Note: the PDK is modified. The flow below ran on ASAP7 with modified .lib files, in which the cells' delays, pin capacitances and power were randomly rescaled. The results are therefore not those of the original ASAP7. The other PDK files (.lef, .gds, wire RC) are unchanged.

[src/rtl/uart_tx_arbiter.sv]
// uart_tx_arbiter: round-robin share of one UART TX path among NUM_REQ byte sources.
// Optional launch-to-done watchdog enabled by defining UART_ARB_TIMEOUT_EN.
module uart_tx_arbiter #(
  parameter int NUM_REQ      = 4,
  parameter int GAP_CLKS     = 0,
  parameter int TIMEOUT_CLKS = 4096,
  localparam int OW = (NUM_REQ > 2) ? $clog2(NUM_REQ) : 1
) (
  input  logic                 clk,
  input  logic                 reset_n,
  input  logic [NUM_REQ-1:0]   i_Req_Valid,
  input  logic [8*NUM_REQ-1:0] i_Req_Byte,
  output logic [NUM_REQ-1:0]   o_Req_Grant,
  output logic [NUM_REQ-1:0]   o_Req_Done,
  output logic                 o_Tx_Ready,
  output logic [7:0]           o_Tx_Byte,
  input  logic                 i_Tx_Active,
  input  logic                 i_Tx_Done,
  output logic                 o_Busy,
  output logic [OW-1:0]        o_Owner,
  output logic                 o_Timeout
);

  localparam logic [1:0] IDLE   = 2'd0;
  localparam logic [1:0] LAUNCH = 2'd1;
  localparam logic [1:0] SEND   = 2'd2;
  localparam logic [1:0] GAP    = 2'd3;

  localparam int GW = (GAP_CLKS > 1) ? $clog2(GAP_CLKS) : 1;

  logic [1:0]    state;
  logic [OW-1:0] rr_ptr;
  logic [GW-1:0] gap_cnt;
  logic          found;
  logic [OW-1:0] win;
  logic [OW:0]   idx;
  logic [OW-1:0] nxt_ptr;
  logic [7:0]    sel_byte;
  logic          in_frame;
  logic          wd_fire;
  logic          fin;

  // first valid requester at or above rr_ptr, wrapping
  always_comb begin
    found = 1'b0;
    win   = '0;
    idx   = '0;
    for (int k = 0; k < NUM_REQ; k++) begin
      idx = {1'b0, rr_ptr} + (OW+1)'(k);
      if (idx >= (OW+1)'(NUM_REQ))
        idx = idx - (OW+1)'(NUM_REQ);
      if (!found && i_Req_Valid[idx[OW-1:0]]) begin
        found = 1'b1;
        win   = idx[OW-1:0];
      end
    end
  end

  assign sel_byte = i_Req_Byte[{win, 3'b000} +: 8];
  assign nxt_ptr  = (int'(win) == NUM_REQ - 1) ? '0 : win + 1'b1;
  assign in_frame = (state == LAUNCH) || (state == SEND);
  assign fin      = in_frame && (i_Tx_Done || wd_fire);

`ifdef UART_ARB_TIMEOUT_EN
  localparam int WW = $clog2(TIMEOUT_CLKS + 1);
  logic [WW-1:0] wd_cnt;

  assign wd_fire = in_frame && !i_Tx_Done &&
                   (int'(wd_cnt) >= TIMEOUT_CLKS - 1);

  // watchdog: cleared while idle, counts through LAUNCH/SEND
  always_ff @(posedge clk or negedge reset_n) begin
    if (!reset_n) begin
      wd_cnt    <= '0;
      o_Timeout <= 1'b0;
    end else begin
      o_Timeout <= wd_fire;
      if (state == IDLE)
        wd_cnt <= '0;
      else if (in_frame)
        wd_cnt <= wd_cnt + 1'b1;
    end
  end
`else
  assign wd_fire   = 1'b0;
  assign o_Timeout = 1'b0;
`endif

  // arbitration, launch handshake, completion and gap
  always_ff @(posedge clk or negedge reset_n) begin
    if (!reset_n) begin
      state       <= IDLE;
      rr_ptr      <= '0;
      gap_cnt     <= '0;
      o_Req_Grant <= '0;
      o_Req_Done  <= '0;
      o_Tx_Ready  <= 1'b0;
      o_Tx_Byte   <= 8'h00;
      o_Busy      <= 1'b0;
      o_Owner     <= '0;
    end else begin
      o_Req_Grant <= '0;
      o_Req_Done  <= '0;
      case (state)
        IDLE: begin
          if (found && !i_Tx_Active) begin
            o_Req_Grant[win] <= 1'b1;
            o_Tx_Byte        <= sel_byte;
            o_Tx_Ready       <= 1'b1;
            o_Owner          <= win;
            rr_ptr           <= nxt_ptr;
            o_Busy           <= 1'b1;
            state            <= LAUNCH;
          end
        end
        LAUNCH, SEND: begin
          if (fin) begin
            if (i_Tx_Done)
              o_Req_Done[o_Owner] <= 1'b1;
            o_Tx_Ready <= 1'b0;
            gap_cnt    <= '0;
            if (GAP_CLKS == 0) begin
              o_Busy <= 1'b0;
              state  <= IDLE;
            end else begin
              state  <= GAP;
            end
          end else if (state == LAUNCH && i_Tx_Active) begin
            o_Tx_Ready <= 1'b0;
            state      <= SEND;
          end
        end
        GAP: begin
          if (int'(gap_cnt) >= GAP_CLKS - 1) begin
            gap_cnt <= '0;
            o_Busy  <= 1'b0;
            state   <= IDLE;
          end else begin
            gap_cnt <= gap_cnt + 1'b1;
          end
        end
        default: state <= IDLE;
      endcase
    end
  end

endmodule

[config.mk]
export PLATFORM = asap7
export DESIGN_NAME = uart_tx_arbiter
export DESIGN_NICKNAME = d
export VERILOG_FILES = /design/src/rtl/uart_tx_arbiter.sv
export SDC_FILE = /design/constraint.sdc
export NUM_CORES = 1
export LEC_CHECK = 0
export BC_NLDM_LIB_FILES = /design/modified/asap7sc7p5t_AO_RVT_FF_nldm_211120.lib /design/modified/asap7sc7p5t_INVBUF_RVT_FF_nldm_220122.lib /design/modified/asap7sc7p5t_OA_RVT_FF_nldm_211120.lib /design/modified/asap7sc7p5t_SIMPLE_RVT_FF_nldm_211120.lib /design/modified/asap7sc7p5t_SEQ_RVT_FF_nldm_220123.lib
export BUFFER_PORTS_ARGS = -buffer_cell BUFx4_ASAP7_75t_R
export CAP_MARGIN = 15
export CORE_MARGIN = 1
export CORE_UTILIZATION = 30
export CORNER = BC
export DETAILED_ROUTE_END_ITERATION = 8
export PLACE_DENSITY = 0.53
export SLEW_MARGIN = 0
export SYNTH_ARGS = -nofsm -noshare
export SYNTH_HDL_FRONTEND = slang
export SYNTH_SLANG_ARGS = --single-unit
[constraint.sdc]
# times in ps, capacitances in fF
create_clock -name clk -period 260 [get_ports clk]
set_input_delay 52 -clock clk [delete_from_list [all_inputs] [get_ports clk]]
set_output_delay 52 -clock clk [all_outputs]
set_load 0.5 [all_outputs]
[asap7_excerpts/config.mk]
# Some lines of asap7/config.mk
# The design's config.mk overrides what is set with ?=.
export DONT_USE_CELLS          = *x1p*_ASAP7* *xp*_ASAP7*
export DONT_USE_CELLS          += SDF* ICG*
export MIN_ROUTING_LAYER       ?= M2
export MIN_CLK_ROUTING_LAYER   ?= M4
export MAX_ROUTING_LAYER       ?= M7
[asap7_excerpts/tech.lef]
# Some lines of asap7/lef/asap7_tech_1x_201209.lef
LAYER M2
  TYPE ROUTING ;
  DIRECTION HORIZONTAL ;
  WIDTH 0.018 ;
  PITCH 0.045 0.036 ;
END M2
LAYER M3
  TYPE ROUTING ;
  DIRECTION VERTICAL ;
  PITCH 0.036 ;
  WIDTH 0.018 ;
END M3
LAYER M4
  TYPE ROUTING ;
  DIRECTION HORIZONTAL ;
  PITCH 0.048 ;
  WIDTH 0.024 ;
END M4
LAYER M5
  TYPE ROUTING ;
  DIRECTION VERTICAL ;
  PITCH 0.048 ;
  WIDTH 0.024 ;
END M5
LAYER M6
  TYPE ROUTING ;
  DIRECTION HORIZONTAL ;
  PITCH 0.064 ;
  WIDTH 0.032 ;
END M6
LAYER M7
  TYPE ROUTING ;
  DIRECTION VERTICAL ;
  PITCH 0.064 ;
  WIDTH 0.032 ;
  TYPE ROUTING ;
  DIRECTION VERTICAL ;
END M7
# Some lines of asap7/lef/asap7sc7p5t_28_R_1x_220121a.lef
SITE asap7sc7p5t
  CLASS CORE ;
  SIZE 0.054 BY 0.270 ;
END asap7sc7p5t
[asap7_excerpts/setRC.tcl]
# Some lines of asap7/setRC.tcl
# Resistance in kohm and capacitance in fF, per um of wire. Final timing uses extracted values instead.
set_layer_rc -layer M2 -resistance 4.62311E-02 -capacitance 1.84542E-01
set_layer_rc -layer M3 -resistance 3.63251E-02 -capacitance 1.53955E-01
set_layer_rc -layer M4 -resistance 2.03083E-02 -capacitance 1.89434E-01
set_layer_rc -layer M5 -resistance 1.93005E-02 -capacitance 1.71593E-01
set_layer_rc -layer M6 -resistance 1.18619E-02 -capacitance 1.76146E-01
set_layer_rc -layer M7 -resistance 1.25311E-02 -capacitance 1.47030E-01
set_wire_rc -signal -resistance 3.23151E-02 -capacitance 1.73323E-01
set_wire_rc -clock -resistance 5.13971E-02 -capacitance 1.44549E-01
[asap7_excerpts/modified/cells.lib]
/* modified .lib: these are not the original PDK's values */
/* Excerpt of the modified library that the flow read. It holds, for a selection of cell families,
   the type with the most total area after synthesis of the first run. It also covers part of the
   worst setup path after synthesis of the first run. Some of that path's arcs have their delay
   table, with only the index points near the path's slews and loads. Of an arc's conditions, only
   those that set its delay on the path are kept. The other tables are samples, cut to their first
   index points. All files have the units and conditions of the first. Other cells, attributes and
   tables are omitted. */
/* /design/modified/asap7sc7p5t_AO_RVT_FF_nldm_211120.lib (modified) */
library (asap7sc7p5t_AO_RVT_FF_nldm_211120) {
  delay_model : table_lookup;
  capacitive_load_unit (1,ff);
  leakage_power_unit : "1pW";
  time_unit : "1ps";
  voltage_unit : "1V";
  input_threshold_pct_fall : 50;
  input_threshold_pct_rise : 50;
  nom_voltage : 0.77;
  output_threshold_pct_fall : 50;
  output_threshold_pct_rise : 50;
  slew_lower_threshold_pct_fall : 10;
  slew_lower_threshold_pct_rise : 10;
  slew_upper_threshold_pct_fall : 90;
  slew_upper_threshold_pct_rise : 90;
  lu_table_template (delay_template_7x7_x1) {
    variable_1 : input_net_transition;
    variable_2 : total_output_net_capacitance;
  }
  power_lut_template (power_template_7x7_x1) {
    variable_1 : input_transition_time;
    variable_2 : total_output_net_capacitance;
  }
  cell (AO221x1_ASAP7_75t_R) {
    area : 0.1458;
    leakage_power () {
      value : 164.584;
    }
    pin (Y) {
      direction : output;
      function : "(A1 * A2) + (B1 * B2) + (C)";
      timing () {
        related_pin : "C";
        timing_sense : positive_unate;
        timing_type : combinational;
        when : "(A1 * !A2 * B1 * !B2)";
        cell_fall (delay_template_7x7_x1) {
          index_1 ("5, 10");
          index_2 ("0.72, 1.44, 2.88");
          values ( \
            "19.7198, 22.1315, 26.1409", \
            "20.7769, 23.1974, 27.2044" \
          );
        }
      }
      internal_power () {
        related_pin : "C";
        when : "(!A1 * !A2 * !B1 * !B2)";
        rise_power (power_template_7x7_x1) {
          index_1 ("5, 10, 20");
          index_2 ("0.72, 1.44, 2.88");
          values ( \
            "0.120157, 0.12497, 0.130318", \
            "0.116632, 0.12122, 0.125428", \
            "0.112961, 0.11501, 0.119398" \
          );
        }
      }
    }
    pin (A1) {
      direction : input;
      capacitance : 0.48769;
    }
    pin (A2) {
      direction : input;
      capacitance : 0.455897;
    }
    pin (B1) {
      direction : input;
      capacitance : 0.530505;
    }
    pin (B2) {
      direction : input;
      capacitance : 0.499955;
    }
    pin (C) {
      direction : input;
      capacitance : 0.497003;
    }
  }
}
/* /design/modified/asap7sc7p5t_INVBUF_RVT_FF_nldm_220122.lib (modified) */
library (asap7sc7p5t_INVBUF_RVT_FF_nldm_211120) {
  lu_table_template (delay_template_7x7_x1) {
    variable_1 : input_net_transition;
    variable_2 : total_output_net_capacitance;
  }
  cell (BUFx2_ASAP7_75t_R) {
    area : 0.0729;
    leakage_power () {
      value : 168.738;
    }
    pin (Y) {
      direction : output;
      function : "A";
    }
    pin (A) {
      direction : input;
      capacitance : 0.623205;
    }
  }
  cell (BUFx6f_ASAP7_75t_R) {
    area : 0.1458;
    pin (Y) {
      direction : output;
      function : "A";
      timing () {
        related_pin : "A";
        timing_sense : positive_unate;
        timing_type : combinational;
        cell_fall (delay_template_7x7_x1) {
          index_1 ("20, 40, 80");
          index_2 ("2.88, 5.76");
          values ( \
            "16.9338, 18.6272", \
            "21.4803, 23.2677", \
            "27.8577, 29.8013" \
          );
        }
      }
    }
    pin (A) {
      direction : input;
      capacitance : 1.43981;
    }
  }
  cell (INVx1_ASAP7_75t_R) {
    area : 0.04374;
    leakage_power () {
      value : 67.1894;
    }
    pin (Y) {
      direction : output;
      function : "!A";
      timing () {
        related_pin : "A";
        timing_sense : negative_unate;
        timing_type : combinational;
        cell_rise (delay_template_7x7_x1) {
          index_1 ("5, 10");
          index_2 ("0.72, 1.44, 2.88");
          values ( \
            "6.58952, 9.09509, 14.0014", \
            "8.46473, 11.2287, 16.1129" \
          );
        }
      }
    }
    pin (A) {
      direction : input;
      capacitance : 0.526461;
    }
  }
}
/* /design/modified/asap7sc7p5t_OA_RVT_FF_nldm_211120.lib (modified) */
library (asap7sc7p5t_OA_RVT_FF_nldm_211120) {
  lu_table_template (delay_template_7x7_x1) {
    variable_1 : input_net_transition;
    variable_2 : total_output_net_capacitance;
  }
  cell (OA21x2_ASAP7_75t_R) {
    area : 0.10206;
    leakage_power () {
      value : 208.372;
    }
    pin (Y) {
      direction : output;
      function : "(A1 * B) + (A2 * B)";
      timing () {
        related_pin : "A1";
        timing_sense : positive_unate;
        timing_type : combinational;
        cell_fall (delay_template_7x7_x1) {
          index_1 ("5, 10");
          index_2 ("1.44, 2.88, 5.76");
          values ( \
            "13.0814, 14.9953, 18.1662", \
            "13.9028, 15.8128, 18.9856" \
          );
        }
      }
    }
    pin (A1) {
      direction : input;
      capacitance : 0.451401;
    }
    pin (A2) {
      direction : input;
      capacitance : 0.473398;
    }
    pin (B) {
      direction : input;
      capacitance : 0.464514;
    }
  }
}
/* /design/modified/asap7sc7p5t_SIMPLE_RVT_FF_nldm_211120.lib (modified) */
library (asap7sc7p5t_SIMPLE_RVT_FF_nldm_250407) {
  lu_table_template (delay_template_7x7) {
    variable_1 : input_net_transition;
    variable_2 : total_output_net_capacitance;
  }
  power_lut_template (power_template_7x7) {
    variable_1 : input_transition_time;
    variable_2 : total_output_net_capacitance;
  }
  cell (AND2x2_ASAP7_75t_R) {
    area : 0.08748;
    cell_leakage_power : 167.243;
    leakage_power () {
      value : 167.243;
    }
    pin (Y) {
      direction : output;
      function : "(A * B)";
      internal_power () {
        related_pin : "B";
        rise_power (power_template_7x7) {
          index_1 ("5, 10");
          index_2 ("1.44, 2.88, 5.76");
          values ( \
            "0.796914, 0.823526, 0.84914", \
            "0.784864, 0.808125, 0.836331" \
          );
        }
      }
    }
    pin (A) {
      direction : input;
      capacitance : 0.424145;
    }
    pin (B) {
      direction : input;
      capacitance : 0.432758;
    }
  }
  cell (AND3x1_ASAP7_75t_R) {
    area : 0.08748;
    pin (Y) {
      direction : output;
      function : "(A * B * C)";
      timing () {
        related_pin : "C";
        timing_sense : positive_unate;
        timing_type : combinational;
        cell_rise (delay_template_7x7) {
          index_1 ("20, 40");
          index_2 ("0.72, 1.44, 2.88");
          values ( \
            "24.5134, 27.879, 33.6409", \
            "26.7413, 30.201, 36.0608" \
          );
        }
      }
    }
    pin (A) {
      direction : input;
      capacitance : 0.489991;
    }
    pin (B) {
      direction : input;
      capacitance : 0.459335;
    }
    pin (C) {
      direction : input;
      capacitance : 0.484063;
    }
  }
  cell (MAJx2_ASAP7_75t_R) {
    area : 0.13122;
    cell_leakage_power : 371.996;
    leakage_power () {
      value : 371.996;
    }
    pin (Y) {
      direction : output;
      function : "(A * B) + (A * C) + (B * C)";
      timing () {
        related_pin : "A";
        timing_sense : positive_unate;
        timing_type : combinational;
        cell_rise (delay_template_7x7) {
          index_1 ("5, 10, 20");
          index_2 ("1.44, 2.88");
          values ( \
            "13.7316, 15.856", \
            "14.925, 17.0462", \
            "17.2858, 19.4006" \
          );
        }
      }
    }
    pin (A) {
      direction : input;
      capacitance : 0.580878;
    }
    pin (B) {
      direction : input;
      capacitance : 1.10062;
    }
    pin (C) {
      direction : input;
      capacitance : 0.947813;
    }
  }
  cell (NAND2x1_ASAP7_75t_R) {
    area : 0.08748;
    cell_leakage_power : 192.78;
    leakage_power () {
      value : 192.78;
    }
    pin (Y) {
      direction : output;
      function : "(!A) + (!B)";
      timing () {
        related_pin : "A";
        timing_sense : negative_unate;
        timing_type : combinational;
        cell_rise (delay_template_7x7) {
          index_1 ("5, 10");
          index_2 ("0.72, 1.44, 2.88");
          values ( \
            "6.7468, 8.48876, 11.8749", \
            "8.17276, 9.92513, 13.3343" \
          );
        }
      }
    }
    pin (A) {
      direction : input;
      capacitance : 0.895553;
    }
    pin (B) {
      direction : input;
      capacitance : 0.896856;
    }
  }
  cell (NOR2x1_ASAP7_75t_R) {
    area : 0.08748;
    cell_leakage_power : 137.16;
    leakage_power () {
      value : 137.16;
    }
    pin (Y) {
      direction : output;
      function : "(!A * !B)";
      timing () {
        related_pin : "A";
        timing_sense : negative_unate;
        timing_type : combinational;
        cell_rise (delay_template_7x7) {
          index_1 ("5, 10, 20");
          index_2 ("0.72, 1.44, 2.88");
          values ( \
            "5.62883, 7.19599, 10.2612", \
            "6.63989, 8.25707, 11.3376", \
            "7.94246, 9.87059, 13.2935" \
          );
        }
      }
    }
    pin (A) {
      direction : input;
      capacitance : 0.926024;
    }
    pin (B) {
      direction : input;
      capacitance : 0.938561;
    }
  }
  cell (OR3x1_ASAP7_75t_R) {
    area : 0.08748;
    cell_leakage_power : 211.867;
    leakage_power () {
      value : 211.867;
    }
    pin (Y) {
      direction : output;
      function : "(A) + (B) + (C)";
      timing () {
        related_pin : "A";
        timing_sense : positive_unate;
        timing_type : combinational;
        cell_rise (delay_template_7x7) {
          index_1 ("5, 10, 20");
          index_2 ("0.72, 1.44, 2.88");
          values ( \
            "7.98842, 9.65288, 12.7726", \
            "9.11376, 10.7803, 13.9061", \
            "10.6509, 12.3414, 15.51" \
          );
        }
      }
    }
    pin (A) {
      direction : input;
      capacitance : 0.712528;
    }
    pin (B) {
      direction : input;
      capacitance : 0.668374;
    }
    pin (C) {
      direction : input;
      capacitance : 0.704432;
    }
  }
  cell (TIEHIx1_ASAP7_75t_R) {
    area : 0.04374;
    cell_leakage_power : 2.28319;
    leakage_power () {
      value : 2.28319;
    }
    pin (H) {
      direction : output;
      function : "1";
    }
  }
  cell (XNOR2x2_ASAP7_75t_R) {
    area : 0.16038;
    cell_leakage_power : 230.004;
    leakage_power () {
      value : 230.004;
    }
    pin (Y) {
      direction : output;
      function : "(A * B) + (!A * !B)";
      timing () {
        related_pin : "A";
        timing_sense : non_unate;
        timing_type : combinational;
        cell_rise (delay_template_7x7) {
          index_1 ("5, 10");
          index_2 ("1.44, 2.88");
          values ( \
            "26.5412, 29.4435", \
            "28.0201, 30.9293" \
          );
        }
      }
    }
    pin (A) {
      direction : input;
      capacitance : 0.876614;
    }
    pin (B) {
      direction : input;
      capacitance : 0.821615;
    }
  }
}
/* /design/modified/asap7sc7p5t_SEQ_RVT_FF_nldm_220123.lib (modified) */
library (asap7sc7p5t_SEQ_RVT_FF_nldm_220123) {
  lu_table_template (delay_template_7x7) {
    variable_1 : input_net_transition;
    variable_2 : total_output_net_capacitance;
  }
  power_lut_template (passive_power_template_7x1) {
    variable_1 : input_transition_time;
  }
  cell (DFFASRHQNx1_ASAP7_75t_R) {
    area : 0.37908;
    leakage_power () {
      value : 280.286;
    }
    pin (QN) {
      direction : output;
      function : "IQN";
      timing () {
        related_pin : "CLK";
        timing_sense : non_unate;
        timing_type : rising_edge;
        cell_rise (delay_template_7x7) {
          index_1 ("5, 10, 20");
          index_2 ("2.88, 5.76");
          values ( \
            "47.2315, 57.1031", \
            "48.7901, 58.6596", \
            "51.5519, 61.4245" \
          );
        }
      }
    }
    pin (CLK) {
      direction : input;
      capacitance : 0.422648;
      internal_power () {
        when : "(!D * !RESETN * !SETN * !QN)";
        rise_power (passive_power_template_7x1) {
          index_1 ("5, 10");
          values ( \
            "0.357915, 0.352736" \
          );
        }
      }
    }
    pin (D) {
      direction : input;
      capacitance : 0.52368;
    }
    pin (RESETN) {
      direction : input;
      capacitance : 0.674444;
    }
    pin (SETN) {
      direction : input;
      capacitance : 0.978146;
    }
    ff (IQN,IQNN) {
      clear : "!SETN";
      clocked_on : "CLK";
      next_state : "!D";
      preset : "!RESETN";
    }
  }
}
# results with the modified .lib
# Word level (Yosys, flattened, before mapping)
# Cells that the tools add are included.
[word_totals] in_bits=40 word_cells=96 ff_bits=24 output_inout_bits=21
[op_classes] shifts=1 eq_ne=7 n_mux=40 n_addsub=8 magnitude_cmp=12 reduce_logical=20
[ops] operator="$shiftx 32x6->8" count=1
[ops] operator="$mux 2" count=12
[ops] operator="$mux 4" count=5
[ops] operator="$lt 2x3->1 const B" count=6
[ops] operator="$mux 1" count=14
[ops] operator="$ge 3x3->1 const B" count=3
[ops] operator="$bmux 1 s2" count=4
[ops] operator="$logic_and 1x1->1" count=8
[ops] operator="$sub 2x1->2 const B" count=4
[ops] operator="$add 2x2->3 const B" count=2
[ops] operator="$pmux 2 s3" count=1
[ops] operator="$reduce_and 2->1" count=3
[ops] operator="$demux 1 s2" count=2
[ops] operator="$eq 2x1->1 const B" count=2
[ops] operator="$eq 2x2->1 const B" count=2
[ops] operator="$ge 2x1->1 const B" count=2
[ops] operator="$logic_not 1->1" count=4
[ops] operator="$ne 2x2->1 const B" count=2
[ops] operator="$add 2x1->3 const B" count=1
[ops] operator="$ge 2x3->1 const B" count=1
[ops] operator="$ne 3x3->1 const B" count=1
[ops] operator="$pmux 1 s3" count=1
[ops] operator="$reduce_and 3->1" count=1
[ops] operator="$add 2x1->2 const B" count=1
[ops] operator="5 further kinds" count=5

# Logic depth before layout (Yosys ltp)
# Gate-level depths: netlist of the first run.
[depth] ltp_word=20 ltp_mapped=7

# Worst setup path after synthesis of the first run
# No wires, ideal clock.
[synth_path] kind="register -> register" startpoint="reg rr_ptr[1]" endpoint="reg o_Tx_Byte[0]" path_slack_ps=72.1 required_ps=254.4 arrival_time_ps=182.3 period_less_slack_ps=187.9 setup_time_ps=5.6 path_stages_with_launch=7 cell_sequence="DFFASRHQNx1 > AND3x1 > AOI221x1 > BUFx6f > AND2x2 > OA21x2 > AO221x1"
[synth_via] elab_chain_cells=16 elab_cells_between_ends=40 classes_between="add/sub: 7; order compare: 4; shift: 1; mux: 20; reduce/logical: 8"
[synth_lines] item="from (decl)" line="32" source="logic [OW-1:0] rr_ptr;"
[synth_lines] item="from (signal assigned)" line="111" source="rr_ptr <= nxt_ptr;"
[synth_lines] item="branches (longest 16 deep; another with $add 2x1->3)"
[synth_lines] item="to (signal assigned)" line="108" source="o_Tx_Byte <= sel_byte;"
[synth_lines] item="to (decl)" line="16" source="output logic [7:0] o_Tx_Byte,"
# Several ways; the timed one is not identified. The select of a mux whose other input is x is not followed.
# A chain may end at the register's enable or synchronous reset.

# Worst setup path after layout of the first run
[layout_path] startpoint="reg rr_ptr[1]" endpoint="reg o_Tx_Byte[7]"
# Same word-level chain as after synthesis.

# Use of the excerpt's cells after synthesis of the first run
[synth_cell_usage] cell_type="DFFASRHQNx1" count=24 area_um2=9.098
[synth_cell_usage] cell_type="AND2x2" count=29 area_um2=2.537
[synth_cell_usage] cell_type="AO221x1" count=9 area_um2=1.312
[synth_cell_usage] cell_type="OA21x2" count=12 area_um2=1.225
[synth_cell_usage] cell_type="INVx1" count=27 area_um2=1.181
[synth_cell_usage] cell_type="AND3x1" count=9 area_um2=0.787
[synth_cell_usage] cell_type="NAND2x1" count=5 area_um2=0.437
[synth_cell_usage] cell_type="BUFx2" count=5 area_um2=0.364
[synth_cell_usage] cell_type="OR3x1" count=2 area_um2=0.175
[synth_cell_usage] cell_type="XNOR2x2" count=1 area_um2=0.160
[synth_cell_usage] cell_type="BUFx6f" count=1 area_um2=0.146
[synth_cell_usage] cell_type="MAJx2" count=1 area_um2=0.131
[synth_cell_usage] cell_type="NOR2x1" count=1 area_um2=0.087
[synth_cell_usage] cell_type="TIEHIx1" count=1 area_um2=0.044
[synth_cell_usage] cell_type="types not in the excerpt (11)" count=26 area_um2=2.756
[synth_cell_usage] cell_type="total" count=153 area_um2=20.441

# Slew, load and delay along the worst setup path after synthesis of the first run
# No wires, ideal clock.
[synth_launch] kind="register -> register" launch_clock_arrival_ps=0.0
[synth_path_arcs] cell_type="DFFASRHQNx1" pins="CLK->QN" edge_in_out="rise->rise" input_slew_ps=0.0 fanout=7 load_fF=4.85 arc_delay_ps=52.4 out_arrival_ps=52.4
[synth_path_arcs] cell_type="AND3x1" pins="C->Y" edge_in_out="rise->rise" input_slew_ps=39.4 fanout=2 load_fF=1.38 arc_delay_ps=29.8 out_arrival_ps=82.2
[synth_path_arcs] cell_type="AOI221x1" pins="C->Y" edge_in_out="rise->fall" input_slew_ps=17.3 fanout=10 load_fF=5.33 arc_delay_ps=26.5 out_arrival_ps=108.8
[synth_path_arcs] cell_type="BUFx6f" pins="A->Y" edge_in_out="fall->fall" input_slew_ps=55.0 fanout=10 load_fF=4.31 arc_delay_ps=24.8 out_arrival_ps=133.6
[synth_path_arcs] cell_type="AND2x2" pins="B->Y" edge_in_out="fall->fall" input_slew_ps=9.1 fanout=1 load_fF=0.45 arc_delay_ps=17.7 out_arrival_ps=151.3
[synth_path_arcs] cell_type="OA21x2" pins="A1->Y" edge_in_out="fall->fall" input_slew_ps=6.4 fanout=1 load_fF=0.50 arc_delay_ps=12.1 out_arrival_ps=163.4
[synth_path_arcs] cell_type="AO221x1" pins="C->Y" edge_in_out="fall->fall" input_slew_ps=4.5 fanout=1 load_fF=0.52 arc_delay_ps=18.9 out_arrival_ps=182.3
[synth_path_end] arrival_time_ps=182.3 required_ps=254.4 path_slack_ps=72.1

# results with the modified .lib
==> impl_metrics.ini, run 1 <==
[critical_path]
path_class = flop to flop
r2r_end = o_Tx_Byte[7]
start_kind = flop
worst_r2r_path_depth = 5
reg2reg_setup_slack_ps = 43
path_max_fanout = 19
crit_path_end = o_Tx_Byte[7]
cp.depth = 5
cp_num_buf_inv = 0
critical_path_arrival_ps = 250
setup.worst_path.end_class = flop
cp_slowest_stage_delay_ps = 62
worstPathRequired_ps = 293
crit_start = rr_ptr[1]
r2r_start = rr_ptr[1]
cp_slowest_cell = DFFASRHQNx1
crit_family = compound AO/OA/AOI/OAI gates
path_cells = AND3x1, AOI221x1, AND2x2, AO21x1, AO221x1

[floorplan]
rows = 30
coreArea_sq_um = 66.5
die_h_microns = 10.3
die_x_microns = 10.3
io_pins = 61
start_util_pct = 30.7
dieArea_sq_um = 105

[clock_network]
clk_pin_slew_ps = 26
cts_buffers = 3
cts_tree = built
cts_resized = 0
cts.sinks = 24
htreeDepth = 1
insertion_delay_ps = 35
cts-root-buf = BUFx2
hold_buffers = 0
cts_setup_buffers = 0
cts_max_path_buffers = 2

[outcome]
status = finished clean

[routing]
finalWirelength_microns = 419
drt_pass1_iterations = 3
dr_total_vias = 1511
routedWlPerCell_microns = 1.43
drt_iter0_markers = 24
drcViolationCount = 0
drt-vias-per-instance = 5.16
drtAntennaViolNets = 0

[global_route]
grt_pass1_wl_microns = 677
first_global_vias = 1635
grt_max_degree = 25
grt.overflow.total = 0
globalRouteTotalUtil_pct = 5.16

[yosys]
syn-cell-area_sq_um = 20.4
synthAdderAreaFrac_pct = 0.642
yosys.area_share.xor_xnor_pct = 1.57
syn_inst = 153
synth-compound-area-share_pct = 23.6
synth_top_area_share_pct = 44.5
synth_area_leader_cell = DFFASRHQNx1
synth_comb_area_leader = compound AO/OA/AOI/OAI gates
synthSimpleGateAreaFrac_pct = 21.0
synth.area.top_cells = DFFASRHQNx1, AND2x2, AO221x1
synth_seq_cells = 24
seq_area_frac_synth_pct = 44.5
synth_cell_types = 25
avgSynthCellArea_sq_um = 0.134
yosysWarnings = 1

[final_layout]
drive_above_1_share_pct = 46.4
layout_common_cells = BUFx4, AND2x2, INVx1, DFFASRHQNx1, TIEHIx1
fin_nets = 275
mostFrequentLayoutCell = BUFx4
fill_cells = 404
final_core_util_pct = 43.6
antenna_cells = 0
syn_to_final_growth_pct = 41.9

[timing]
max_slew_margin_pct = 67.5
tightest_slew_ps = 104
slew_violations = 0
hold_viol_final = 0
finalSetupViolCount = 0
fin_crit_sh_pct = 83.5
setup_tns_ps = 0
period_needed_ps = 217
fin_skew_ps = 2.50
rsz0062_at_grt = no
fmax_ghz = 4.60

[place]
io_buffers = 59
gp_congestion = 0.553
dp_hpwl_microns = 338

[power_and_ir_drop]
power.density_nw_per_um2 = 21700
power.leakage_nw = 28.0
ir_drop_mv = 3.65

[worst_hold_path]
holdCritPathClass = input pin to asynchronous set/reset pin

[flow_run]
cap_violations = 0
-- area by class of cell --
class	instances	area (sq um)	share of cell area, %
well taps	60	1.75	6.03
flip-flops and latches	24	9.10	31.4
repair buffers	60	6.11	21.1
tie cells	25	1.09	3.77
multi-input cells	94	9.56	33.0
clock buffers	3	0.219	0.754
inverters	27	1.18	4.07
-- routing by layer --
| layer | wire, microns | global-route usage (%) | vias to the layer above |
|---|---|---|---|
| M7 | 0 | 0 | - |
| M6 | 0 | 0 | 0 |
| M5 | 37 | 2.98 | 0 |
| M4 | 38 | 2.07 | 42 |
| M3 | 192 | 10.0 | 78 |
| M2 | 151 | 10.3 | 751 |
| M1 | - | - | 640 |
-- through the flow --
step	hold WS, ps	total power (W)	std cells	cell area, sq um	setup WS, ps
2_1_floorplan	34.8	0.000431	176	21.4	72.1
3_5_place_dp	45.4	0.000578	290	28.8	33.0
6_report	18.0	0.000630	293	29.0	42.8
4_1_cts	18.5	0.000636	293	29.0	41.7
5_1_grt	17.3	0.000656	293	29.0	34.7
3_3_place_gp	45.3	0.000577	290	28.8	33.1
-- worst reg2reg max path, stage delays in order, from the launching register on --
cell         delay [ps]
DFFASRHQNx1          62
AND3x1               32
AOI221x1             42
AND2x2               45
AO21x1               15
AO221x1              19
-- worst min-delay path by stage --
stage	end	slack [ps]
after floorplan	o_Busy	35
after global routing	state[0]	17
final	o_Tx_Ready	18
after global placement	o_Req_Done[1]	45
after detailed placement	o_Req_Done[1]	45
after CTS	state[0]	19
-- cell usage after synthesis --
library cell / count
NOR2x1: 1
NAND2x1: 5
OR3x1: 2
NAND3x1: 1
XNOR2x2: 1
AO22x1: 1
AO221x1: 9
AOI21x1: 3
OAI22x1: 1
BUFx6f: 1
MAJx2: 1
OA21x2: 12
TIELOx1: 1
AOI221x1: 1
XOR2x2: 1
AND2x2: 29
OA211x2: 1
DFFASRHQNx1: 24
TIEHIx1: 1
AND3x1: 9
OAI21x1: 1
BUFx2: 5
INVx1: 27
AO21x1: 14
OR4x1: 1
-- registers in the layout, indices dropped and copies added (netlist names) --
register and cells:
o_Req_Grant 4, state 2, o_Req_Done 4, o_Tx_Byte 8, o_Tx_Ready 1, o_Owner 2
rr_ptr 2, o_Busy 1
-- logic make-up (layout without fill, tap and decap cells) --
| group | Yosys count | after routing |
|---|---|---|
| compound gates | 43 | 43 |
| xor+xnor | 2 | 2 |
| fa+ha+maj | 1 | 1 |
| buf+inv | 33 | 90 |
| flops | 24 | 24 |
| other cells | 2 | 25 |
| simple gates | 48 | 48 |
-- power breakdown --
part	total [W]	switching, W	internal (W)
logic	0.000350	0.000107	0.000243
clock network	0.0000617	0.0000359	0.0000258
registers	0.000218	0.0000246	0.000194
total	0.000630	0.000167	0.000463
(Power assumes the default switching activity.)
==> inputs of run 2 (changes only) <==
- ABC_AREA: default -> 1
- PLACE_DENSITY: 0.53 -> 0.51
- clock period: 260 -> 201 ps (I/O delays scaled with it)
# results with the modified .lib
==> run 2 against run 1 <==
The flow now finishes with violations (negative setup slack). Fmax increased by 2.6%. Sequential power increased by 50%. Combinational power increased to 4.5 times the previous value. Critical path depth increased by 6. Die area increased by 37%. Critical endpoint is now o_Tx_Byte[0]. Non-clock buffer count increased by 25. Highest routed layer unchanged. Clock power increased by 45%. Via count increased by 48%. Largest cell class unchanged. Routed wire length increased by 41%.
==> impl_metrics.ini, run 2 <==
[clock_network]
cts_tree = built
insertion_delay_ps = 37
htreeDepth = 1
cts-root-buf = BUFx2
cts_max_path_buffers = 2
cts.sinks = 24
cts_buffers = 3
clk_pin_slew_ps = 29
hold_buffers = 0

[critical_path]
path_cells = BUFx6f, BUFx6f, NOR2x1, OAI22x1, NAND2x1, NOR2x1, OAI21x1, BUFx6f, OR2x2, NAND3x1, NAND2x2
start_kind = flop
critical_path_arrival_ps = 237
cp_num_buf_inv = 3
cp_slowest_stage_delay_ps = 56
r2r_end = o_Tx_Byte[0]
crit_top_cell = BUFx6f
setup.worst_path.end_class = flop
r2r_start = rr_ptr[0]
worst_r2r_path_depth = 11
crit_family = buffers and inverters
cp_slowest_cell = DFFASRHQNx1
path_class = flop to flop
path_max_fanout = 12
reg2reg_setup_slack_ps = -11
worstPathRequired_ps = 226

[timing]
tightest_slew_ps = 47.4
setup_ws_ps = -10.7
fin_skew_ps = 3.01
holdWs_ps = 3.52
rsz0062_at_grt = yes
max_slew_margin_pct = 85.2
fin_crit_sh_pct = 105
slew_violations = 0
period_needed_ps = 212
fmax_ghz = 4.72
finalSetupViolCount = 11
hold_viol_final = 0

[floorplan]
coreArea_sq_um = 97.1
die_h_microns = 12.0
die_x_microns = 12.0
dieArea_sq_um = 144
io_pins = 61
rows = 36
start_util_pct = 31.0

[routing]
drtAntennaViolNets = 0
routedWlPerCell_microns = 1.36
finalWirelength_microns = 590
drt-vias-per-instance = 5.14
dr_total_vias = 2230
drt_iter0_markers = 5
drcViolationCount = 0
drt_pass1_iterations = 2

[yosys]
avgSynthCellArea_sq_um = 0.116
synthFlopType = DFFASRHQNx1
syn-cell-area_sq_um = 30.1
synth_top_area_share_pct = 30.2
yosysMostFrequentCell = INVx1
async_flop_share_pct = 100
synth_seq_cells = 24
synth_area_leader_cell = DFFASRHQNx1
synth_cell_types = 26
syn_inst = 259
netlist_top_cells_count = INVx1, OAI21x1, NOR2x1, NAND2x1, DFFASRHQNx1
seq_area_frac_synth_pct = 30.2
synth.area.top_cells = DFFASRHQNx1, OAI21x1, NOR2x1
yosysWarnings = 1

[power_and_ir_drop]
power.density_nw_per_um2 = 48900
ir_drop_mv = 11.9
power.leakage_nw = 46.1

[final_layout]
largest_reg_flops = 8
drive_above_1_share_pct = 32.0
mostFrequentLayoutCell = BUFx4
top_regs = o_Tx_Byte (8), o_Req_Done (4), o_Req_Grant (4)
fin_nets = 403
layout_common_cells = BUFx4, INVx1, OAI21x1, NOR2x1, NAND2x1
fill_cells = 568
stdcell_count = 434
regMostFlops = o_Tx_Byte
antenna_cells = 0
syn_to_final_growth_pct = 36.0

[global_route]
globalRouteTotalUtil_pct = 5.26
first_global_vias = 2257
grt.overflow.total = 0
grt_pass1_wl_mm = 1.02
grt_max_degree = 25

[place]
dp_slack_ps = -10.6
dp_hpwl_microns = 514
gp_congestion = 0.547
io_buffers = 59
dp.cells = 429

[worst_hold_path]
holdCritPathClass = input pin to asynchronous set/reset pin

[outcome]
status = complete, but fails checks
violations = negative setup slack

[flow_run]
cap_violations = 0
[run 2: routing by layer]
layer,global-route usage (%),wire length (microns),share of wire [%]
M6,0,0,0
M4,1.90,44,7.5
M5,2.08,32,5.4
M2,11.7,244,41
M7,0,0,0
M3,10.1,269,46
[run 2: layout make-up]
class                           instances  area [sq um]  area share [%]
Tie cell                               25          1.09            2.67
Clock inverter                          1        0.0729           0.178
Inverter                               65          3.03            7.40
Sequential cell                        24          9.10            22.2
Timing Repair Buffer                   85          8.59            21.0
Tap cell                               72          2.10            5.13
Multi-Input combinational cell        159          16.8            40.9
Clock buffer                            3         0.219           0.534
[run 2: worst max-delay path by stage]
stage,from,cells past startpoint,to
2_1_floorplan,rr_ptr[0],11,o_Tx_Byte[0]
3_3_place_gp,rr_ptr[0],13,o_Tx_Byte[5]
3_5_place_dp,rr_ptr[0],13,rr_ptr[1]
4_1_cts,rr_ptr[0],11,o_Tx_Byte[0]
5_1_grt,rr_ptr[0],11,o_Tx_Byte[0]
6_report,rr_ptr[0],11,o_Tx_Byte[0]
[run 2: what timing repair did]
action | CTS | global route
setup endpoints to repair | 11 | 13
resized for setup | 2 | 0
endpoints found under the hold margin | 0 | 0
setup buffers | 1 | 0
[run 2: logic make-up (layout without fill, tap and decap cells)]
family,after synthesis,in the layout,share of synthesized area (%)
AOI/OAI and AO/OA,63,63,24.3
buffers and inverters,74,154,14.3
DFF,24,24,30.2
other,2,25,0.290
and+or+nand+nor,96,96,30.9
[run 2: where the power goes]
group / leakage (nW) / switching [W] / total (W) / internal, W
combinational: 41.8 / 0.000751 / 0.00159 / 0.000834
sequential: 3.93 / 0.0000361 / 0.000328 / 0.000292
clock: 0.354 / 0.0000529 / 0.0000894 / 0.0000365
total: 46.1 / 0.000840 / 0.00200 / 0.00116
[run 2: stage by stage]
| step | area, sq um | power [W] | util, % | TNS (ps) |
|---|---|---|---|---|
| 2_1_floorplan | 31.1 | 0.00146 | - | -31.7 |
| 3_3_place_gp | 40.4 | 0.00191 | 41.6 | -63.2 |
| 3_5_place_dp | 40.4 | 0.00191 | 41.6 | -69.5 |
| 4_1_cts | 41.0 | 0.00202 | 42.2 | -71.0 |
| 5_1_grt | 41.0 | 0.00209 | 42.2 | -161 |
| 6_report | 41.0 | 0.00200 | 42.2 | -76.1 |
==> inputs of run 3 (changes only) <==
- CELL_PAD_IN_SITES_DETAIL_PLACEMENT: default -> 1
- CELL_PAD_IN_SITES_GLOBAL_PLACEMENT: default -> 2
- PLACE_DENSITY: 0.51 -> 0.75
# results with the modified .lib
==> run 3 against run 2 <==
The run still ends with negative setup slack unresolved. Critical endpoint is now o_Tx_Byte[6]. Register-to-register slack lost 5 ps. Hold slack gained 0.79 ps. Utilization grew 1.1 points. Critical path depth is the same. Total power grew 7.2%. Global-route usage grew 0.54 points.
==> impl_metrics.ini, run 3 (synthesis results as in run 2) <==
[final_layout]
top_regs = o_Tx_Byte (8), o_Req_Done (4), o_Req_Grant (4)
antenna_cells = 0
fill_cells = 702
syn_to_final_growth_pct = 39.4
seq_area_sq_um = 9.10
final_core_util_pct = 43.2
drive_above_1_share_pct = 34.6
multiInputGateArea_sq_um = 16.9
fin_nets = 411
regMostFlops = o_Tx_Byte
mostFrequentLayoutCell = BUFx4
layout_common_cells = BUFx4, INVx1, OAI21x1, NOR2x1, BUFx3
largest_reg_flops = 8

[floorplan]
rows = 36
start_util_pct = 31.0
io_pins = 61
dieArea_sq_um = 144
die_h_microns = 12.0
die_x_microns = 12.0
coreArea_sq_um = 97.1

[critical_path]
start_kind = flop
worstPathRequired_ps = 225
path_max_fanout = 11
crit_start = rr_ptr[0]
r2r_start = rr_ptr[0]
critical_path_arrival_ps = 241
setup.worst_path.end_class = flop
path_class = flop to flop

[clock_network]
cts-root-buf = BUFx2
hold_buffers = 0
cts_max_path_buffers = 2
cts_tree = built
insertion_delay_ps = 35
clk_pin_slew_ps = 28
cts_buffers = 3
cts.sinks = 24
htreeDepth = 1

[routing]
drtAntennaViolNets = 0
drt_iter0_markers = 35
finalWirelength_microns = 661
dr_total_vias = 2308
drt_pass1_iterations = 3
routedWlPerCell_microns = 1.50
drcViolationCount = 0
drt-vias-per-instance = 5.22

[timing]
period_needed_ps = 217
slew_violations = 0
finalSetupViolCount = 16
setup_ws_ps = -15.5
holdWs_ps = 4.31
tightest_slew_ps = 45.1
fin_skew_ps = 1.43
rsz0062_at_grt = yes
fin_crit_sh_pct = 108
hold_viol_final = 0
fmax_ghz = 4.62
max_slew_margin_pct = 85.9

[global_route]
grt_pass1_wl_mm = 1.13
grt_max_degree = 25
grt.overflow.total = 0
first_global_vias = 2449
globalRouteTotalUtil_pct = 5.80

[place]
io_buffers = 59
gp_congestion = 0.519
dp_hpwl_microns = 564

[worst_hold_path]
holdCritPathClass = input pin to asynchronous set/reset pin

[outcome]
status = complete, but fails checks
violations = negative setup slack

[flow_run]
cap_violations = 0

[power_and_ir_drop]
power.density_nw_per_um2 = 51100
power.leakage_nw = 48.2
ir_drop_mv = 11.5
run 3: cell types whose count changed in the layout (fill, tap and decap cells not counted), sizes merged:
| cell | before | now |
|---|---|---|
| BUF | 88 | 97 |
| INV | 66 | 65 |
run 3: critical path: stages, from the launching register on:
cell         delay [ps]
DFFASRHQNx1          60
BUFx6f               25
BUFx6f               15
NOR2x1                6
OAI22x1               6
NAND2x1              12
NOR2x1               10
OAI21x1              15
BUFx6f               19
OR2x2                14
NAND3x1               7
NAND2x2               8
run 3: report_power, final:
group / total, W / switching [W] / internal, W / leakage, nW
Sequential: 0.000333 / 0.0000412 / 0.000292 / 3.93
Clock: 0.000107 / 0.0000497 / 0.0000571 / 0.443
Combinational: 0.00171 / 0.000783 / 0.000924 / 43.9
run 3: path summary, 6_finish.rpt:
check | slack, ps | cells past startpoint | endpoint
worst max-delay path | -16 | 11 | o_Tx_Byte[6]
worst min-delay path | 4 | 1 | o_Owner[1]
worst max register to register | -16 | 11 | o_Tx_Byte[6]
worst min register to register | 36 | 1 | o_Tx_Ready
max in group asynchronous | 181 | 1 | o_Tx_Byte[5]
min in group clk | 24 | 5 | o_Tx_Byte[3]
run 3: final cells by class:
cell class,count,share of cell area (%)
Clock buffer,4,0.799
Inverter,65,7.33
Multi-Input combinational cell,159,40.3
Sequential cell,24,21.7
Tap cell,72,5.00
Tie cell,25,2.61
Timing Repair Buffer,93,22.3
run 3: what timing repair did:
item                       4_1_cts  5_1_grt
gates resized for setup         10        1
pin swaps                        0        0
setup buffers                    6        2
cloned                           1        0
setup endpoints to repair       13       19
run 3: routing by layer:
layer / wire [microns] / part of all wire, % / track usage [%]
M2: 278 / 42 / 13.1
M3: 323 / 49 / 11.8
M4: 36 / 5.4 / 1.68
M5: 22 / 3.3 / 1.52
M6: 0 / 0 / 0
M7: 0 / 0 / 0
run 3: per-stage QoR:
stage          cells  power (W)  TNS, ps  setup WS, ps  cell area (sq um)
6_report         442    0.00215     -160         -15.5               42.0
5_1_grt          442    0.00224     -322         -24.5               42.0
4_1_cts          440    0.00215     -160         -14.4               41.8
3_5_place_dp     429    0.00192     -114         -14.4               40.5
3_3_place_gp     429    0.00192    -92.2         -12.4               40.5
2_1_floorplan    282    0.00146    -31.7         -5.21               31.1
